This design was run with a modified .lib file in place of the original IHP SG13G2 PDK's. Gate delays, capacitances and power were changed (see the excerpt below), so these are not the results of the original IHP SG13G2. The PDK's .lef, .gds and wire RC files are unchanged.

===== config.mk =====
export PLATFORM = ihp-sg13g2
export DESIGN_NAME = alu_mem_seq
export DESIGN_NICKNAME = d
export VERILOG_FILES = /design/src/rtl/alu_mem_seq.sv
export SDC_FILE = /design/constraint.sdc
export NUM_CORES = 1
export LEC_CHECK = 0
export ABC_AREA = 1
export BUFFER_PORTS_ARGS = -buffer_cell sg13g2_buf_4
export CORE_UTILIZATION = 40
export CTS_CLUSTER_SIZE = 8
export DETAILED_ROUTE_END_ITERATION = 10
export GPL_TIMING_DRIVEN = 1
export LIB_FILES = /design/modified/sg13g2_stdcell_typ_1p20V_25C.lib
export SYNTH_ARGS = -nofsm -noshare
export SYNTH_HDL_FRONTEND = slang
export SYNTH_SLANG_ARGS = --single-unit

===== constraint.sdc =====
create_clock -name clk -period 3.07 [get_ports clk]
set_clock_uncertainty 0.15 [all_clocks]
set_input_delay 0.307 -clock clk [delete_from_list [all_inputs] [get_ports clk]]
set_output_delay 0.307 -clock clk [all_outputs]
set_load 0.01 [all_outputs]

===== src/rtl/alu_mem_seq.sv =====
// alu_mem_seq: command-sequenced Hack ALU over a small internal register memory.
// Optional macro FWD_EN: accept the next command during write-back (write-first read path).
module alu_mem_seq #(
  parameter int WIDTH  = 16,
  parameter int ADDR_W = 3
) (
  input  logic              clk,
  input  logic              rst_n,
  input  logic              cmd_valid,
  output logic              cmd_ready,
  input  logic [5:0]        cmd_ctrl,
  input  logic [ADDR_W-1:0] cmd_src_a,
  input  logic [ADDR_W-1:0] cmd_src_b,
  input  logic [ADDR_W-1:0] cmd_dst,
  input  logic              cmd_wb,
  input  logic              host_we,
  input  logic [ADDR_W-1:0] host_addr,
  input  logic [WIDTH-1:0]  host_wdata,
  output logic [WIDTH-1:0]  host_rdata,
  output logic              res_valid,
  output logic [WIDTH-1:0]  res_data,
  output logic              res_zr,
  output logic              res_ng,
  output logic              busy
);

  localparam int DEPTH = 2**ADDR_W;

  typedef enum logic [2:0] {IDLE, RD_A, RD_B, EXEC, WB} state_t;

  state_t            state;
  logic [5:0]        ctrl_q;
  logic [ADDR_W-1:0] src_a_q;
  logic [ADDR_W-1:0] src_b_q;
  logic [ADDR_W-1:0] dst_q;
  logic              wb_q;
  logic [WIDTH-1:0]  op_a;
  logic [WIDTH-1:0]  rd_data;
  logic [WIDTH-1:0]  mem [DEPTH];

  logic [ADDR_W-1:0] rd_addr;
  logic [ADDR_W-1:0] wr_addr;
  logic [WIDTH-1:0]  wr_data;
  logic              wr_en;
  logic              accept;
  logic [WIDTH-1:0]  alu_x;
  logic [WIDTH-1:0]  alu_y;
  logic [WIDTH-1:0]  alu_o;

`ifdef FWD_EN
  assign cmd_ready = rst_n && !host_we && (state == IDLE || state == WB);
`else
  assign cmd_ready = rst_n && !host_we && (state == IDLE);
`endif
  assign accept = cmd_valid && cmd_ready;
  assign busy   = (state != IDLE);

  // Single write port shared by host (IDLE only) and result write-back (WB only).
  always_comb begin
    rd_addr = (state == RD_B) ? src_b_q : src_a_q;
    wr_en   = 1'b0;
    wr_addr = host_addr;
    wr_data = host_wdata;
    if (rst_n && state == IDLE && host_we) begin
      wr_en = 1'b1;
    end else if (rst_n && state == WB && wb_q) begin
      wr_en   = 1'b1;
      wr_addr = dst_q;
      wr_data = res_data;
    end
  end

  always_comb begin
    alu_x = ctrl_q[5] ? '0 : op_a;
    if (ctrl_q[4]) alu_x = ~alu_x;
    alu_y = ctrl_q[3] ? '0 : rd_data;
    if (ctrl_q[2]) alu_y = ~alu_y;
    alu_o = ctrl_q[1] ? (alu_x + alu_y) : (alu_x & alu_y);
    if (ctrl_q[0]) alu_o = ~alu_o;
  end

  // Memory array is deliberately outside the reset domain so contents survive rst_n.
  always_ff @(posedge clk) begin
    if (wr_en) mem[wr_addr] <= wr_data;
`ifdef FWD_EN
    rd_data <= (wr_en && wr_addr == rd_addr) ? wr_data : mem[rd_addr];
`else
    rd_data <= mem[rd_addr];
`endif
  end

  always_ff @(posedge clk or negedge rst_n) begin
    if (!rst_n) begin
      state      <= IDLE;
      ctrl_q     <= '0;
      src_a_q    <= '0;
      src_b_q    <= '0;
      dst_q      <= '0;
      wb_q       <= 1'b0;
      op_a       <= '0;
      res_valid  <= 1'b0;
      res_data   <= '0;
      res_zr     <= 1'b0;
      res_ng     <= 1'b0;
      host_rdata <= '0;
    end else begin
      res_valid <= 1'b0;
      case (state)
        IDLE: begin
          host_rdata <= mem[host_addr];
          if (accept) state <= RD_A;
        end
        RD_A: state <= RD_B;
        RD_B: begin
          op_a  <= rd_data;
          state <= EXEC;
        end
        EXEC: begin
          res_data  <= alu_o;
          res_zr    <= (alu_o == '0);
          res_ng    <= alu_o[WIDTH-1];
          res_valid <= 1'b1;
          state     <= WB;
        end
        WB:      state <= accept ? RD_A : IDLE;
        default: state <= IDLE;
      endcase
      if (accept) begin
        ctrl_q  <= cmd_ctrl;
        src_a_q <= cmd_src_a;
        src_b_q <= cmd_src_b;
        dst_q   <= cmd_dst;
        wb_q    <= cmd_wb;
      end
    end
  end

endmodule


===== ihp-sg13g2_excerpts/config.mk =====
# Some lines of ihp-sg13g2/config.mk
# A value set with ?= is a default, which the design's own settings replace.
export DONT_USE_CELLS += \
sg13g2_lgcp_1 \
sg13g2_sighold \
sg13g2_slgcp_1 \
sg13g2_dfrbp_2
export CORE_MARGIN ?= 17.5
export PLACE_DENSITY ?= 0.65
export MIN_ROUTING_LAYER    ?= Metal2
export MAX_ROUTING_LAYER    ?= Metal5

===== ihp-sg13g2_excerpts/tech.lef =====
# Some lines of ihp-sg13g2/lef/sg13g2_tech.lef
LAYER Metal2
  TYPE ROUTING ;
  DIRECTION VERTICAL ;
  PITCH 0.48 ;
  WIDTH 0.20 ;
END Metal2
LAYER Metal3
  TYPE ROUTING ;
  DIRECTION HORIZONTAL ;
  PITCH 0.42 ;
  WIDTH 0.20 ;
END Metal3
LAYER Metal4
  TYPE ROUTING ;
  DIRECTION VERTICAL ;
  PITCH 0.48 ;
  WIDTH 0.20 ;
END Metal4
LAYER Metal5
  TYPE ROUTING ;
  DIRECTION HORIZONTAL ;
  PITCH 0.42 ;
  WIDTH 0.20 ;
END Metal5
# Some lines of ihp-sg13g2/lef/sg13g2_stdcell.lef
SITE CoreSite
  CLASS CORE ;
  SIZE 0.48 BY 3.78 ;
END CoreSite

===== ihp-sg13g2_excerpts/setRC.tcl =====
# Some lines of ihp-sg13g2/setRC.tcl
# Resistance in kohm and capacitance in pF, per um of wire. Final timing uses extracted values instead.
set_layer_rc -layer Metal2 -resistance 2.53519E-03 -capacitance 1.69121E-04
set_layer_rc -layer Metal3 -resistance 1.54329E-03 -capacitance 1.82832E-04
set_layer_rc -layer Metal4 -resistance 6.31424E-04 -capacitance 1.66454E-04
set_layer_rc -layer Metal5 -resistance 6.84051E-04 -capacitance 8.57431E-05
set_wire_rc -signal -resistance 2.07259E-03 -capacitance 1.73072E-04
set_wire_rc -clock -resistance 2.48603E-03 -capacitance 1.44812E-04

===== ihp-sg13g2_excerpts/modified/cells.lib =====
/* modified .lib: these are not the original PDK's values */
/* Excerpt of the modified library that the flow read. Cells: for some kinds of gate, the type with
   the most instances after synthesis (run 1). It also covers part of the worst setup path after
   synthesis (run 1). Some of that path's arcs have their delay table, with only the index points
   near the path's slews and loads. Where several tables fit an arc's edges, the slowest sets its
   delay; tables that set no delay on this path are left out. Further tables are examples, with
   their first few index points only. Everything else is left out. */
/* /design/modified/sg13g2_stdcell_typ_1p20V_25C.lib (modified) */
library (sg13g2_stdcell_typ_1p20V_25C) {
  delay_model : table_lookup;
  capacitive_load_unit (1,pf);
  leakage_power_unit : "1pW";
  time_unit : "1ns";
  voltage_unit : "1V";
  input_threshold_pct_fall : 50;
  input_threshold_pct_rise : 50;
  nom_voltage : 1.2;
  output_threshold_pct_fall : 50;
  output_threshold_pct_rise : 50;
  slew_lower_threshold_pct_fall : 20;
  slew_lower_threshold_pct_rise : 20;
  slew_upper_threshold_pct_fall : 80;
  slew_upper_threshold_pct_rise : 80;
  power_lut_template (POWER_7x7ds1) {
    variable_1 : input_transition_time;
    variable_2 : total_output_net_capacitance;
  }
  lu_table_template (TIMING_DELAY_7x7ds1) {
    variable_1 : input_net_transition;
    variable_2 : total_output_net_capacitance;
  }
  power_lut_template (passive_POWER_7x1ds1) {
    variable_1 : input_transition_time;
  }
  cell (sg13g2_a21oi_1) {
    area : 9.072;
    cell_leakage_power : 84.713;
    pin (Y) {
      direction : "output";
      function : "!((A1*A2)+B1)";
      max_capacitance : 0.3;
      timing () {
        related_pin : "A1";
        timing_sense : negative_unate;
        timing_type : combinational;
        cell_fall (TIMING_DELAY_7x7ds1) {
          index_1 ("0.0186, 0.0966");
          index_2 ("0.001, 0.0234");
          values ( \
            "0.0398821, 0.13562", \
            "0.0693189, 0.17805" \
          );
        }
      }
      internal_power () {
        related_pin : "B1";
        rise_power (POWER_7x7ds1) {
          index_1 ("0.0186, 0.0966");
          index_2 ("0.001, 0.0234");
          values ( \
            "0.00357174, 0.00428438", \
            "0.00347707, 0.00388802" \
          );
        }
      }
    }
    pin (A1) {
      direction : "input";
      capacitance : 0.00220016;
      rise_capacitance : 0.00217972;
      fall_capacitance : 0.0022206;
    }
    pin (A2) {
      direction : "input";
      capacitance : 0.00222613;
      rise_capacitance : 0.00225995;
      fall_capacitance : 0.00219231;
    }
    pin (B1) {
      direction : "input";
      capacitance : 0.00210115;
      rise_capacitance : 0.00215262;
      fall_capacitance : 0.00204969;
    }
  }
  cell (sg13g2_and2_1) {
    area : 9.072;
    cell_leakage_power : 177.517;
    pin (X) {
      direction : "output";
      function : "(A*B)";
      max_capacitance : 0.3;
      timing () {
        related_pin : "A";
        timing_sense : positive_unate;
        timing_type : combinational;
        cell_rise (TIMING_DELAY_7x7ds1) {
          index_1 ("0.0186, 0.0966, 0.174");
          index_2 ("0.001, 0.0234");
          values ( \
            "0.0702754, 0.143187", \
            "0.104396, 0.17834", \
            "0.126788, 0.201607" \
          );
        }
      }
    }
    pin (A) {
      direction : "input";
      capacitance : 0.00236458;
      rise_capacitance : 0.00236626;
      fall_capacitance : 0.00236289;
    }
    pin (B) {
      direction : "input";
      capacitance : 0.00235859;
      rise_capacitance : 0.00240823;
      fall_capacitance : 0.00230895;
    }
  }
  cell (sg13g2_buf_1) {
    area : 7.2576;
    cell_leakage_power : 71.7061;
    pin (X) {
      direction : "output";
      function : "A";
      max_capacitance : 0.3;
    }
    pin (A) {
      direction : "input";
      capacitance : 0.00196915;
      rise_capacitance : 0.00199468;
      fall_capacitance : 0.00194362;
    }
  }
  cell (sg13g2_buf_16) {
    area : 45.36;
    pin (X) {
      direction : "output";
      function : "A";
      max_capacitance : 4.8;
      timing () {
        related_pin : "A";
        timing_sense : positive_unate;
        timing_type : combinational;
        cell_rise (TIMING_DELAY_7x7ds1) {
          index_1 ("0.0186, 0.0966, 0.174");
          index_2 ("0.001, 0.3744");
          values ( \
            "0.0923498, 0.214404", \
            "0.154456, 0.27848", \
            "0.194743, 0.322093" \
          );
        }
      }
    }
    pin (A) {
      direction : "input";
      capacitance : 0.0148334;
      rise_capacitance : 0.0150821;
      fall_capacitance : 0.0145847;
    }
  }
  cell (sg13g2_dfrbpq_1) {
    area : 48.9888;
    cell_leakage_power : 581.988;
    pin (Q) {
      direction : "output";
      function : "IQ";
      max_capacitance : 0.3;
      timing () {
        related_pin : "CLK";
        timing_sense : non_unate;
        timing_type : rising_edge;
        cell_rise (TIMING_DELAY_7x7ds1) {
          index_1 ("0.0186, 0.0966");
          index_2 ("0.001, 0.0234");
          values ( \
            "0.218837, 0.310178", \
            "0.271436, 0.363583" \
          );
        }
      }
    }
    pin (CLK) {
      direction : "input";
      capacitance : 0.00182799;
      rise_capacitance : 0.00195977;
      fall_capacitance : 0.00167424;
      internal_power () {
        rise_power (passive_POWER_7x1ds1) {
          index_1 ("0.0186, 0.0966, 0.174");
          values ( \
            "0.0180063, 0.0173766, 0.0174196" \
          );
        }
      }
    }
    pin (D) {
      direction : "input";
      capacitance : 0.000936949;
      rise_capacitance : 0.00093029;
      fall_capacitance : 0.000943615;
    }
    pin (RESET_B) {
      direction : "input";
      capacitance : 0.0033572;
      rise_capacitance : 0.00336375;
      fall_capacitance : 0.00335173;
    }
    ff (IQ,IQN) {
      clear : "RESET_B'";
      clocked_on : "CLK";
      next_state : "D";
    }
  }
  cell (sg13g2_inv_1) {
    area : 5.4432;
    cell_leakage_power : 41.5821;
    pin (Y) {
      direction : "output";
      function : "!(A)";
      max_capacitance : 0.3;
    }
    pin (A) {
      direction : "input";
      capacitance : 0.00197854;
      rise_capacitance : 0.00201425;
      fall_capacitance : 0.00194284;
    }
  }
  cell (sg13g2_inv_2) {
    area : 7.2576;
    pin (Y) {
      direction : "output";
      function : "!(A)";
      max_capacitance : 0.6;
      timing () {
        related_pin : "A";
        timing_sense : negative_unate;
        timing_type : combinational;
        cell_rise (TIMING_DELAY_7x7ds1) {
          index_1 ("0.0186, 0.0966, 0.174");
          index_2 ("0.001, 0.0468");
          values ( \
            "0.0162724, 0.0767149", \
            "0.0306338, 0.115312", \
            "0.0376071, 0.145696" \
          );
        }
      }
    }
    pin (A) {
      direction : "input";
      capacitance : 0.00391567;
      rise_capacitance : 0.00398572;
      fall_capacitance : 0.00384561;
    }
  }
  cell (sg13g2_mux2_1) {
    area : 18.144;
    cell_leakage_power : 150.267;
    pin (X) {
      direction : "output";
      function : "(!S*A0)+(S*A1)";
      max_capacitance : 0.3;
      timing () {
        related_pin : "A0";
        timing_sense : positive_unate;
        timing_type : combinational;
        cell_rise (TIMING_DELAY_7x7ds1) {
          index_1 ("0.0186, 0.0966, 0.174");
          index_2 ("0.001, 0.0234, 0.039");
          values ( \
            "0.0715415, 0.135491, 0.175688", \
            "0.103701, 0.167952, 0.208236", \
            "0.125585, 0.190644, 0.231058" \
          );
        }
      }
    }
    pin (A0) {
      direction : "input";
      capacitance : 0.00230786;
      rise_capacitance : 0.0023431;
      fall_capacitance : 0.00227261;
    }
    pin (A1) {
      direction : "input";
      capacitance : 0.00239423;
      rise_capacitance : 0.00242933;
      fall_capacitance : 0.00235913;
    }
    pin (S) {
      direction : "input";
      capacitance : 0.00419176;
      rise_capacitance : 0.00423017;
      fall_capacitance : 0.00415334;
    }
  }
  cell (sg13g2_nand2_1) {
    area : 7.2576;
    cell_leakage_power : 88.5577;
    pin (Y) {
      direction : "output";
      function : "!(A*B)";
      max_capacitance : 0.3;
    }
    pin (A) {
      direction : "input";
      capacitance : 0.0023376;
      rise_capacitance : 0.00237139;
      fall_capacitance : 0.00230382;
    }
    pin (B) {
      direction : "input";
      capacitance : 0.00241228;
      rise_capacitance : 0.00250778;
      fall_capacitance : 0.00231676;
    }
  }
  cell (sg13g2_nand2_2) {
    area : 10.8864;
    pin (Y) {
      direction : "output";
      function : "!(A*B)";
      max_capacitance : 0.6;
      timing () {
        related_pin : "A";
        timing_sense : negative_unate;
        timing_type : combinational;
        cell_fall (TIMING_DELAY_7x7ds1) {
          index_1 ("0.0186, 0.0966, 0.174");
          index_2 ("0.001, 0.0468, 0.078");
          values ( \
            "0.0416385, 0.19273, 0.292478", \
            "0.0729963, 0.254827, 0.355787", \
            "0.0906891, 0.308764, 0.415917" \
          );
        }
      }
    }
    pin (A) {
      direction : "input";
      capacitance : 0.00452921;
      rise_capacitance : 0.00460422;
      fall_capacitance : 0.00445421;
    }
    pin (B) {
      direction : "input";
      capacitance : 0.00462764;
      rise_capacitance : 0.00482137;
      fall_capacitance : 0.0044339;
    }
  }
  cell (sg13g2_nor2_1) {
    area : 7.2576;
    cell_leakage_power : 51.4126;
    pin (Y) {
      direction : "output";
      function : "!(A+B)";
      max_capacitance : 0.3;
      internal_power () {
        related_pin : "B";
        rise_power (POWER_7x7ds1) {
          index_1 ("0.0186, 0.0966");
          index_2 ("0.001, 0.0234");
          values ( \
            "0.00199674, 0.00237021", \
            "0.00192217, 0.00214379" \
          );
        }
      }
    }
    pin (A) {
      direction : "input";
      capacitance : 0.00246295;
      rise_capacitance : 0.00243987;
      fall_capacitance : 0.00248604;
    }
    pin (B) {
      direction : "input";
      capacitance : 0.00236444;
      rise_capacitance : 0.00242414;
      fall_capacitance : 0.00230473;
    }
  }
  cell (sg13g2_nor2b_2) {
    area : 12.7008;
    pin (Y) {
      direction : "output";
      function : "!(A+!B_N)";
      max_capacitance : 0.6;
      timing () {
        related_pin : "B_N";
        timing_sense : positive_unate;
        timing_type : combinational;
        cell_rise (TIMING_DELAY_7x7ds1) {
          index_1 ("0.0186, 0.0966, 0.174");
          index_2 ("0.001, 0.0468, 0.078");
          values ( \
            "0.0942688, 0.256778, 0.364536", \
            "0.139901, 0.302552, 0.410652", \
            "0.170196, 0.333799, 0.441857" \
          );
        }
      }
    }
    pin (A) {
      direction : "input";
      capacitance : 0.00459404;
      rise_capacitance : 0.00472066;
      fall_capacitance : 0.00446742;
    }
    pin (B_N) {
      direction : "input";
      capacitance : 0.00217118;
      rise_capacitance : 0.00220727;
      fall_capacitance : 0.0021351;
    }
  }
  cell (sg13g2_o21ai_1) {
    area : 9.072;
    cell_leakage_power : 106.378;
    pin (Y) {
      direction : "output";
      function : "!((A1+A2)*B1)";
      max_capacitance : 0.3;
      timing () {
        related_pin : "A1";
        timing_sense : negative_unate;
        timing_type : combinational;
        cell_rise (TIMING_DELAY_7x7ds1) {
          index_1 ("0.0186, 0.0966, 0.174");
          index_2 ("0.001, 0.0234, 0.039");
          values ( \
            "0.100931, 0.337677, 0.499786", \
            "0.143976, 0.386608, 0.549145", \
            "0.171965, 0.428485, 0.591616" \
          );
        }
      }
    }
    pin (A1) {
      direction : "input";
      capacitance : 0.00222522;
      rise_capacitance : 0.00228636;
      fall_capacitance : 0.00216409;
    }
    pin (A2) {
      direction : "input";
      capacitance : 0.0022048;
      rise_capacitance : 0.00232818;
      fall_capacitance : 0.00208142;
    }
    pin (B1) {
      direction : "input";
      capacitance : 0.00211836;
      rise_capacitance : 0.00217775;
      fall_capacitance : 0.00205896;
    }
  }
  cell (sg13g2_tiehi) {
    area : 7.2576;
    cell_leakage_power : 72.5826;
    pin (L_HI) {
      direction : "output";
      function : "1";
    }
  }
  cell (sg13g2_xnor2_1) {
    area : 14.5152;
    cell_leakage_power : 163.604;
    pin (Y) {
      direction : "output";
      function : "!(A^B)";
      max_capacitance : 0.3;
    }
    pin (A) {
      direction : "input";
      capacitance : 0.00371038;
      rise_capacitance : 0.00373229;
      fall_capacitance : 0.00368848;
    }
    pin (B) {
      direction : "input";
      capacitance : 0.00335828;
      rise_capacitance : 0.00337234;
      fall_capacitance : 0.00334423;
    }
  }
  cell (sg13g2_xor2_1) {
    area : 14.5152;
    pin (X) {
      direction : "output";
      function : "(A^B)";
      max_capacitance : 0.3;
      timing () {
        related_pin : "B";
        timing_sense : positive_unate;
        timing_type : combinational;
        when : "!A";
        cell_rise (TIMING_DELAY_7x7ds1) {
          index_1 ("0.0186, 0.0966, 0.174");
          index_2 ("0.001, 0.0234");
          values ( \
            "0.085339, 0.231816", \
            "0.121041, 0.269993", \
            "0.145314, 0.294353" \
          );
        }
      }
    }
    pin (A) {
      direction : "input";
      capacitance : 0.00379188;
      rise_capacitance : 0.00383701;
      fall_capacitance : 0.00374674;
    }
    pin (B) {
      direction : "input";
      capacitance : 0.0033895;
      rise_capacitance : 0.00344307;
      fall_capacitance : 0.00333594;
    }
  }
}

(results with the modified .lib)
== Cells and area after synthesis (run 1), for the excerpt's cell types ==
{| class="wikitable"
|+ Instances and area
! library cell !! count !! area of all instances (µm²)
|-
| a21oi_1 || 328 || 2,975.6
|-
| nor2_1 || 231 || 1,676.5
|-
| dfrbpq_1 || 213 || 10,434.6
|-
| buf_1 || 114 || 827.4
|-
| inv_1 || 113 || 615.1
|-
| o21ai_1 || 97 || 880.0
|-
| nand2_1 || 62 || 450.0
|-
| xnor2_1 || 60 || 870.9
|-
| mux2_1 || 37 || 671.3
|-
| and2_1 || 27 || 244.9
|-
| xor2_1 || 8 || 116.1
|-
| inv_2 || 5 || 36.3
|-
| nand2_2 || 4 || 43.5
|-
| nor2b_2 || 2 || 25.4
|-
| buf_16 || 1 || 45.4
|-
| tiehi || 1 || 7.3
|-
| types not in the excerpt (12) || 153 || 1,568.2
|-
| total || 1,456 || 21,488.5
|}

== Slew, load and delay along the worst setup path after synthesis (run 1) ==
No wires, ideal clock.

* Path type: register to register
* Clock arrival at the launching flip-flop: 0.0000 ns

{| class="wikitable"
|+ Arc by arc
! library cell !! pins !! transitions !! input slew (ns) !! load (pF) !! cell delay (ns)
|-
| dfrbpq_1 || CLK -> Q || rise -> rise || 0.0000 || 0.0151 || 0.2636
|-
| buf_16 || A -> X || rise -> rise || 0.0997 || 0.0216 || 0.1629
|-
| nor2_2 || A -> Y || rise -> fall || 0.0383 || 0.0033 || 0.0400
|-
| xnor2_1 || B -> Y || fall -> fall || 0.0244 || 0.0094 || 0.1238
|-
| nand2_2 || A -> Y || fall -> rise || 0.0869 || 0.0061 || 0.0695
|-
| nor2b_1 || B_N -> Y || rise -> rise || 0.0581 || 0.0034 || 0.1238
|-
| xor2_1 || B -> X || rise -> rise || 0.0664 || 0.0022 || 0.1150
|-
| a21oi_1 || A1 -> Y || rise -> fall || 0.0585 || 0.0033 || 0.0656
|-
| xnor2_1 || B -> Y || fall -> fall || 0.0475 || 0.0044 || 0.1116
|-
| nor2_2 || B -> Y || fall -> rise || 0.0569 || 0.0045 || 0.0634
|-
| nand3_1 || A -> Y || rise -> fall || 0.0526 || 0.0044 || 0.1149
|-
| nor2_2 || B -> Y || fall -> rise || 0.1059 || 0.0026 || 0.0704
|-
| nand2b_1 || B -> Y || rise -> fall || 0.0545 || 0.0044 || 0.0958
|-
| nor2_2 || B -> Y || fall -> rise || 0.0656 || 0.0046 || 0.0669
|-
| nand2_2 || A -> Y || rise -> fall || 0.0550 || 0.0044 || 0.0686
|-
| nor2_2 || B -> Y || fall -> rise || 0.0534 || 0.0046 || 0.0626
|-
| nand2_2 || A -> Y || rise -> fall || 0.0522 || 0.0044 || 0.0674
|-
| nor2_2 || B -> Y || fall -> rise || 0.0533 || 0.0022 || 0.0530
|-
| nor2b_2 || B_N -> Y || rise -> rise || 0.0411 || 0.0048 || 0.1210
|-
| nand2_2 || B -> Y || rise -> fall || 0.0571 || 0.0047 || 0.0806
|-
| nor3_2 || B -> Y || fall -> rise || 0.0508 || 0.0045 || 0.1088
|-
| a21oi_2 || A2 -> Y || rise -> fall || 0.0870 || 0.0038 || 0.0726
|-
| inv_2 || A -> Y || fall -> rise || 0.0499 || 0.0009 || 0.0219
|}

* Arrival: 2.1438 ns
* Required time: 2.7606 ns
* Path slack: 0.6168 ns

(results with the modified .lib)
==> metrics.txt, run 1 <==
via count about 10000; post-synthesis instance total 1456; CP peak stage delay 0.35 ns; slew at the pin closest to its max-slew limit 0.7117 ns; Final Max Tran Viols 0; vias in the first global route 10178; Area contributors post-synth dfrbpq_1 (49%), a21oi_1 (14%), nor2_1 (7.8%); TritonCTS clock tree done; commonest cells after routing, fill and taps aside a21oi_1 (328), nor2_1 (231), dfrbpq_1 (213), tiehi (144), buf_1 (141); worst path cell trace nor2_1, nand2_1, buf_1, buf_1, buf_1, buf_4; Post-DRT Antenna Nets 0; chip width around 270 um; I/O pin total 76; area share of the largest cell type after synthesis 48.56%; Synth Register Bits approximately 210; drt initial violations about 500; clock root buffer buf_8; first-pass GRT wire length 68280 um; largest area contributor in the netlist dfrbpq_1; CP required 2.61 ns; DRC 0; Die H 266.8 um; max-cap viol count 0; Worst Setup Path Type flip-flop to output pin; Wirelength per Cell 25.16 um; status finished, final reports clean; Worst setup EP type output pin; Final HPWL DP 34640 um; Via-to-Cell Ratio 5.819; Die ar. between 0.07 and 0.08 mm2; Worst Hold Class primary input to flip-flop; CP max stage cell buf_1; crit path launch type flip-flop; most common cell after layout, fill and taps aside a21oi_1; Synth Flop Type dfrbpq_1; fmax 363.2 MHz; # rows 60; Worst-Skew Late Latency 0.53 ns; VDD IR-drop max 10.68 mV; Max Root-Sink Buffers 3; # nets final 1792; CTS Buf Count 32; Setup TNS 0 ns; final hold viol count 0; Final WS setup 0.3170 ns; Tcrit/Tclk final about nine tenths; GRT overflow 0; # port buffers between 70 and 80; Buf/Inv on CP 4; area of the core 0.05247 mm2; Power per Cell Area 702.2 mW/mm2; GPL Wtd Cong 0.4887; Total Wirelength 44100 um; dpl ws 0.3997 ns; Top Family by Delay on Critical Path buffers and inverters; clock sink count 213; initial antenna violation count 0; Min Hold Slack ~0.034 ns; RSZ-0062 raised after global routing no; Synth Area per Inst 14.76 um2; crit-path most repeated cell buf_1; initial core utilization 40.95%; P&R area growth vs syn 18.41%; register area share after synthesis 48.56%; max-fanout violation count 0; flop2flop setup slack 0.38 ns; critical path peak fanout 8; share of cells above drive strength 1 8.386%; Cell Area, Synth around 0.021 mm2; H-tree levels 2; clk slew on worst S/H paths 0.05 ns; synth unique cells 28; crit path time final 2.753 ns; Max transition margin 71.62%; first-pass iteration count of the detailed router 5; total track usage 8.027%; number of antenna repair diodes 0; n_taps 0; synth warn 1; largest net degree at the start of global routing 9; leak pwr 2.149 uW; Final setup viols 0; CP Data Arrival Time 2.30 ns
## kinds of logic (layout without fill, tap and decap cells)
kind of cell	Yosys count	count (layout)	synth area share, %
AOI/OAI and AO/OA	468	468	20.27
and+or+nand+nor	430	430	15.92
buffers and inverters	239	393	7.506
DFF	213	213	48.56
xor gates and xnor gates	68	68	4.593
muxes	37	37	3.124
other	1	144	0.03377
## flip-flops by register name (all words and copies together) (netlist names), 3 cells and up
register and count:
src_b_q 3, src_a_q 3, host_rdata 16, mem 128, rd_data 16, op_a 16
state 3, res_data 16, ctrl_q 6, dst_q 3
## final cells by class
cell class              count  area [um2]
tie cells                 144        1045
clock buffers              34        1412
multi-input cells        1003        9435
inverters                 118       651.4
repair buffers            241        2469
fillers                  3100       27030
flip-flops and latches    213       10430
## per-stage QoR
step	cells	total power, uW	cell area, um2	util [%]
finish	1753	17870	25450	48.50
global route	1753	18800	25450	48.50
global placement	1701	15620	23740	45.25
CTS	1753	17890	25450	48.50
detailed placement	1701	15760	23740	45.25
floorplan	1599	14200	22530	-
## synthesized netlist by cell type (all sizes together), types with 27 or more instances
master  count
xnor2      60
and2       27
a22oi      34
nand2      66
o21ai      97
nor2b      70
mux2       37
dfrbpq    213
a21oi     337
nor2      240
inv       118
buf       121
## path summary, 6_finish.rpt
kind | startpoint | to | depth (start not counted)
worst min register to register | rd_data[9] | op_a[9] | 2
worst max register to register | ctrl_q[3] | res_zr | 20
max in group asynchronous | rst_n | host_rdata[9] | 6
min in group asynchronous | rst_n | src_a_q[1] | 2
worst max-delay path | state[2] | busy | 6
worst min-delay path | host_addr[1] | host_rdata[13] | 5
## worst reg2reg max path, stage by stage, from the launching register on
cell,delay (ns)
dfrbpq_1,0.32
buf_1,0.26
buf_1,0.32
nor2_1,0.11
xnor2_1,0.08
inv_1,0.04
nand2_1,0.07
nor2b_1,0.17
inv_1,0.05
nor3_1,0.12
a21oi_2,0.10
inv_1,0.03
a21oi_1,0.06
nor2_1,0.10
inv_1,0.05
a21oi_2,0.07
xnor2_1,0.11
a21oi_1,0.08
xnor2_1,0.14
a21oi_2,0.09
inv_2,0.02
## routing by layer
| layer | routed length, um | vias up | global-route usage [%] |
|---|---|---|---|
| Metal1 | - | 5384 | - |
| Metal2 | 23020 | 4634 | 19.44 |
| Metal3 | 19840 | 180 | 13.15 |
| Metal4 | 1190 | 2 | 0.1500 |
| Metal5 | 50 | - | 0 |
## power by group
group | switching, uW | internal [uW] | total [uW]
logic | 2710 | 3290 | 6000
clock network | 674 | 1470 | 2150
registers | 531 | 9190 | 9720
total | 3910 | 14000 | 17900
## what timing repair did
item	4_1_cts	5_1_grt
endpoints found under the hold margin	19	0
resized for setup	0	0
hold buffers	18	0
setup buffers	0	0
Note: power is estimated with default switching activity, not from simulation.
==> run 2, diff against run 1 <==
Settings changed: MAX_ROUTING_LAYER from default to Metal4, SKIP_LAST_GASP from default to 1.
Clock period 3.07 ns to 2.4 ns, I/O delays scaled along.
(results with the modified .lib)
==> metrics.txt, run 2 (same netlist as run 1, synthesis figures left out) <==
DR WL Metal3 20490 um (was 19840 um); clock sink count 213 (unchanged); Via-to-Cell Ratio 5.820 (was 5.819); drt initial violations 551 (was 502); n_taps 0 (unchanged); area of the core 0.05247 mm2 (unchanged); Worst setup EP type flip-flop (was output pin); # nets final 1858 (was 1792); R2R cell count 21 (was 20); Worst Setup Path Type flip-flop to flip-flop (was flip-flop to output pin); largest net degree at the start of global routing 9 (unchanged); chip width 266.8 um (unchanged); total power 23630 uW (was 17870 uW); Die H 266.8 um (unchanged); max-cap viol count 0 (unchanged); leak pwr 2.102 uW (was 2.149 uW); worst path cell trace nor2_2, xnor2_1, nand2_2, nor2b_1, xor2_1, a21oi_1, xnor2_1, nor2_2, nand3_1, nor2_2, nand2b_1, nor2_2, nand2_2, nor2_2, nand2_2, nor2_2, nor2b_2, nand2_2, nor3_2, a21oi_2, inv_2 (was nor2_1, nand2_1, buf_1, buf_1, buf_1, buf_4); vias in the first global route 10608 (was 10178); Most flops, register mem (unchanged); max-fanout violation count 0 (unchanged); CP required 2.62 ns (was 2.61 ns); Total Wirelength 46060 um (was 44100 um); final core occ 50.03% (was 48.50%); clock root buffer buf_8 (unchanged); DRC 0 (unchanged); # port buffers 75 (unchanged); Wirelength per Cell 25.32 um (was 25.16 um); Power per Cell Area 899.9 mW/mm2 (was 702.2 mW/mm2); first-pass GRT wire length 71360 um (was 68280 um); VDD IR-drop max 18.94 mV (was 10.68 mV); Worst Hold Class primary input to flip-flop (unchanged); status finished with violations (was finished, final reports clean); initial core utilization 40.95% (unchanged); commonest cells after routing, fill and taps aside a21oi_1 (318), nor2_1 (230), dfrbpq_1 (211), buf_1 (168), tiehi (144) (was a21oi_1 (328), nor2_1 (231), dfrbpq_1 (213), tiehi (144), buf_1 (141)); crit path launch type flip-flop (unchanged); share of cells above drive strength 1 11.38% (was 8.386%); CP Data Arrival Time 2.80 ns (was 2.30 ns); final hold viol count 0 (unchanged); clk slew on worst S/H paths 0.05 ns (about the same); slew at the pin closest to its max-slew limit 0.5120 ns (was 0.7117 ns); H-tree levels 2 (unchanged); crit path from ctrl_q[5] (was state[2]); crit-path most repeated cell nor2_2 (was buf_1); TritonCTS clock tree done (unchanged); Metal4 routed WL 1175 um (was 1190 um); Final WS setup -0.1803 ns (was 0.3170 ns); Max transition margin 79.58% (was 71.62%); # rows 60 (unchanged); number of antenna repair diodes 0 (unchanged); failing checks setup timing; initial antenna violation count 0 (unchanged); Max Root-Sink Buffers 3 (unchanged); first-pass iteration count of the detailed router 7 (was 5); flop2flop setup slack -0.18 ns (was 0.38 ns); critical path peak fanout 5 (was 8); WL Metal2 24390 um (was 23020 um); CP peak stage delay 0.29 ns (was 0.35 ns); RR Startpoint ctrl_q[5] (was ctrl_q[3]); GRT overflow 0 (unchanged); Final Max Tran Viols 0 (unchanged); crit path to res_zr (was busy); Final setup viols 2 (was 0); most common cell after layout, fill and taps aside a21oi_1 (unchanged); via count 10586 (was 10200); crit path time final 2.580 ns; Worst-Skew Late Latency 0.54 ns (was 0.53 ns); fmax a little under 400 MHz; Die ar. 0.07117 mm2 (unchanged); max reg flops 128 (unchanged); reg-to-reg endpoint res_zr (unchanged); Post-DRT Antenna Nets 0 (unchanged); CTS Buf Count 32 (unchanged); Final HPWL DP 36000 um (was 34640 um); total track usage 11.54% (was 8.027%); RSZ-0062 raised after global routing yes (was no); GPL Wtd Cong 0.5833 (was 0.4887); CP max stage cell dfrbpq_2 (was buf_1); Tcrit/Tclk final 107.5%; I/O pin total 76 (unchanged); P&R area growth vs syn 22.17% (was 18.41%)
## run 2: cell type report
type	count	area, um2
Tie cell	144	1045
Inverter	118	656.8
Fill cell	3042	26220
Timing Repair Buffer	307	3195
Sequential cell	213	10440
Multi-Input combinational cell	1003	9508
Clock buffer	34	1412
## run 2: worst max-delay path: cells and delay by family, from the launching register on
family,cells,cell delay (ns)
AO/OA/AOI/OAI,2,0.17
XOR/XNOR,3,0.39
buffers and inverters,1,0.02
flip-flops,1,0.29
AND/OR/NAND/NOR,15,1.39
## run 2: through the flow
step | setup slack [ns] | std cells | hold slack [ns] | TNS, ns | cell area (um2)
floorplan | 0.01225 | 1599 | 0.1807 | 0 | 22530
global placement | -0.1825 | 1760 | 0.1931 | -0.1881 | 24200
detailed placement | -0.2034 | 1760 | 0.1969 | -0.3282 | 24200
CTS | -0.1678 | 1812 | 0.06084 | -0.2952 | 25940
global route | -0.4048 | 1819 | 0.006806 | -1.589 | 26250
finish | -0.1803 | 1819 | 0.01496 | -0.2244 | 26250
## run 2: where the power goes
| group | switching [uW] | internal [uW] |
|---|---|---|
| clock | 859 | 1880 |
| sequential | 670 | 11800 |
| combinational | 3750 | 4690 |
| total | 5280 | 18300 |
## run 2: repair_timing
action                                 CTS  global route
setup buffers                            0             5
resized for setup                        7            56
hold buffers                            18             2
pin swaps                                1             5
endpoints found under the hold margin   20             7
setup endpoints to repair                4           132
gates cloned                             0             0
## run 2: routing by layer
layer	GRT usage (%)	part of all wire (%)	vias up
Metal5	-	0	-
Metal4	0	2.6	0
Metal1	-	-	5525
Metal2	20.48	53	4837
Metal3	13.59	44	224
## run 2: worst min-delay path by stage
stage                        start         end  slack [ns]  cells past startpoint
CTS                  host_wdata[3]   mem[1][3]        0.06                      4
global route        host_wdata[13]  mem[1][13]       0.007                      4
detailed placement      rd_data[3]     op_a[3]        0.20                      2
finish              host_wdata[13]  mem[1][13]        0.01                      4
global placement        rd_data[3]     op_a[3]        0.19                      2
floorplan               src_a_q[1]  src_a_q[1]        0.18                      2
==> run 3, diff against run 2 <==
Settings changed: RECOVER_POWER from default to 25.
(results with the modified .lib)
==> metrics.txt, run 3 (same netlist as run 1, synthesis figures left out) <==
failing checks setup timing (unchanged); Final Max Tran Viols 0 (unchanged); CP required 2.62 ns (about the same); Final setup viols 51 (was 2); crit path launch type flip-flop (unchanged); CP max stage cell dfrbpq_2 (unchanged); critical path peak fanout 5 (unchanged); H-tree levels 2 (unchanged); Die H 266.8 um (unchanged); initial core utilization 40.95% (unchanged); chip width 266.8 um (unchanged); Max transition margin 78.36% (was 79.58%); first-pass iteration count of the detailed router 5 (was 7); # nets final 1858 (unchanged); VDD IR-drop max 18.93 mV (was 18.94 mV); DRC 0 (unchanged); Metal4 routed WL 1288 um (was 1175 um); crit-path most repeated cell nor2_2 (unchanged); clock root buffer buf_8 (unchanged); I/O pin total 76 (unchanged); Most flops, register mem (unchanged); total track usage 11.54% (unchanged); max-cap viol count 0 (unchanged); Tcrit/Tclk final 107.8% (was 107.5%); DR WL Metal3 20490 um (unchanged); first-pass GRT wire length 71360 um (unchanged); GRT overflow 0 (unchanged); Worst Hold Class primary input to flip-flop (unchanged); WL Metal2 24280 um (was 24390 um); max-fanout violation count 0 (unchanged); Final HPWL DP 36000 um (unchanged); Min Hold Slack 0.01638 ns (was 0.01496 ns); Post-DP Area 0.02420 mm2 (unchanged); crit path time final 2.587 ns (was 2.580 ns); Max Root-Sink Buffers 3 (unchanged); CTS Buf Count 32 (unchanged); slew at the pin closest to its max-slew limit 0.5427 ns (was 0.5120 ns); Worst setup EP type flip-flop (unchanged); R2R cell count 21 (unchanged); dpl ws -0.2034 ns (unchanged); crit path from ctrl_q[5] (unchanged); max reg flops 128 (unchanged); CP Data Arrival Time 2.80 ns (about the same); Post-DRT Antenna Nets 0 (unchanged); RSZ-0062 raised after global routing yes (unchanged); n_taps 0 (unchanged); largest net degree at the start of global routing 9 (unchanged); Power per Cell Area 899.4 mW/mm2 (was 899.9 mW/mm2); clock sink count 213 (unchanged); via count 10575 (was 10586); CP peak stage delay 0.29 ns (about the same); TritonCTS clock tree done (unchanged); # rows 60 (unchanged); worst path cell trace nor2_2, xnor2_1, nand2_2, nor2b_1, xor2_1, a21oi_1, xnor2_1, nor2_2, nand3_1, nor2_2, nand2b_1, nor2_2, nand2_2, nor2_2, nand2_2, nor2_2, nor2b_2, nand2_2, nor3_2, a21oi_2, inv_2 (unchanged); # port buffers 75 (unchanged); Via-to-Cell Ratio 5.814 (was 5.820); total power 23500 uW (was 23630 uW); flop2flop setup slack -0.19 ns (was -0.18 ns); Total Wirelength 46060 um (about the same); clk slew on worst S/H paths 0.05 ns (about the same); most common cell after layout, fill and taps aside a21oi_1 (unchanged); status finished with violations (unchanged); P&R area growth vs syn 21.59% (was 22.17%); drt initial violations 562 (was 551); reg-to-reg endpoint res_zr (unchanged); GPL Wtd Cong 0.5833 (unchanged); leak pwr 2.108 uW (was 2.102 uW); Wirelength per Cell 25.32 um (about the same); area of the core 0.05247 mm2 (unchanged); Worst Setup Path Type flip-flop to flip-flop (unchanged); Worst-Skew Late Latency 0.54 ns (about the same); initial antenna violation count 0 (unchanged); fmax 386.6 MHz (was 387.5 MHz); number of antenna repair diodes 0 (unchanged); share of cells above drive strength 1 9.181% (was 11.38%); vias in the first global route 10608 (unchanged); final instance area 0.02613 mm2 (was 0.02625 mm2); final core occ 49.80% (was 50.03%); RR Startpoint ctrl_q[5] (unchanged); commonest cells after routing, fill and taps aside a21oi_1 (318), nor2_1 (231), dfrbpq_1 (211), buf_1 (185), tiehi (144) (was a21oi_1 (318), nor2_1 (230), dfrbpq_1 (211), buf_1 (168), tiehi (144)); final hold viol count 0 (unchanged); crit path to res_zr (unchanged); Die ar. 0.07117 mm2 (unchanged); Final WS setup -0.1866 ns (was -0.1803 ns)
-- run 3: worst min-delay path by stage --
stage | from | endpoint | slack [ns] | depth (start not counted)
floorplan | src_a_q[1] | src_a_q[1] | 0.18 | 2
finish | host_wdata[10] | mem[3][10] | 0.02 | 4
global route | host_wdata[13] | mem[1][13] | 0.007 | 4
CTS | host_wdata[3] | mem[1][3] | 0.06 | 4
global placement | rd_data[3] | op_a[3] | 0.19 | 2
detailed placement | rd_data[3] | op_a[3] | 0.20 | 2
-- run 3: worst max-delay path: cells and delay by family (launching register included) --
family	cells	cell delay, ns
simple gates	15	1.39
compound gates	2	0.16
flops	1	0.29
buf+inv	1	0.02
xor+xnor	3	0.39
-- run 3: repair_timing --
item	in CTS	in global routing
pin swaps	1	5
endpoints found under the hold margin	20	7
setup buffers	0	5
hold buffers	18	2
resized for setup	7	56
endpoints found under the setup margin	4	132
-- run 3: through the flow --
step	setup TNS [ns]	cells
final	-2.351	1819
after global routing	-22.45	1819
after CTS	-0.2952	1812
after detailed placement	-0.3282	1760
after global placement	-0.1881	1760
after floorplan	0	1599
-- run 3: metal layers --
| metal | part of all wire (%) | global-route usage (%) | vias up |
|---|---|---|---|
| Metal1 | - | - | 5524 |
| Metal2 | 53 | 20.48 | 4829 |
| Metal3 | 44 | 13.59 | 222 |
| Metal4 | 2.8 | 0 | 0 |
| Metal5 | 0 | - | - |
-- run 3: area by class of cell --
| type | instances | area [um2] |
|---|---|---|
| inverter | 118 | 656.8 |
| sequential | 213 | 10440 |
| fill | 3050 | 26340 |
| clock buffer | 34 | 1412 |
| multi-input combinational | 1003 | 9504 |
| timing repair buffer | 307 | 3074 |
| tie | 144 | 1045 |
-- run 3: report_power, final --
| group | internal [uW] | switching [uW] |
|---|---|---|
| sequential | 11800 | 651 |
| clock | 1890 | 866 |
| combinational | 4590 | 3740 |
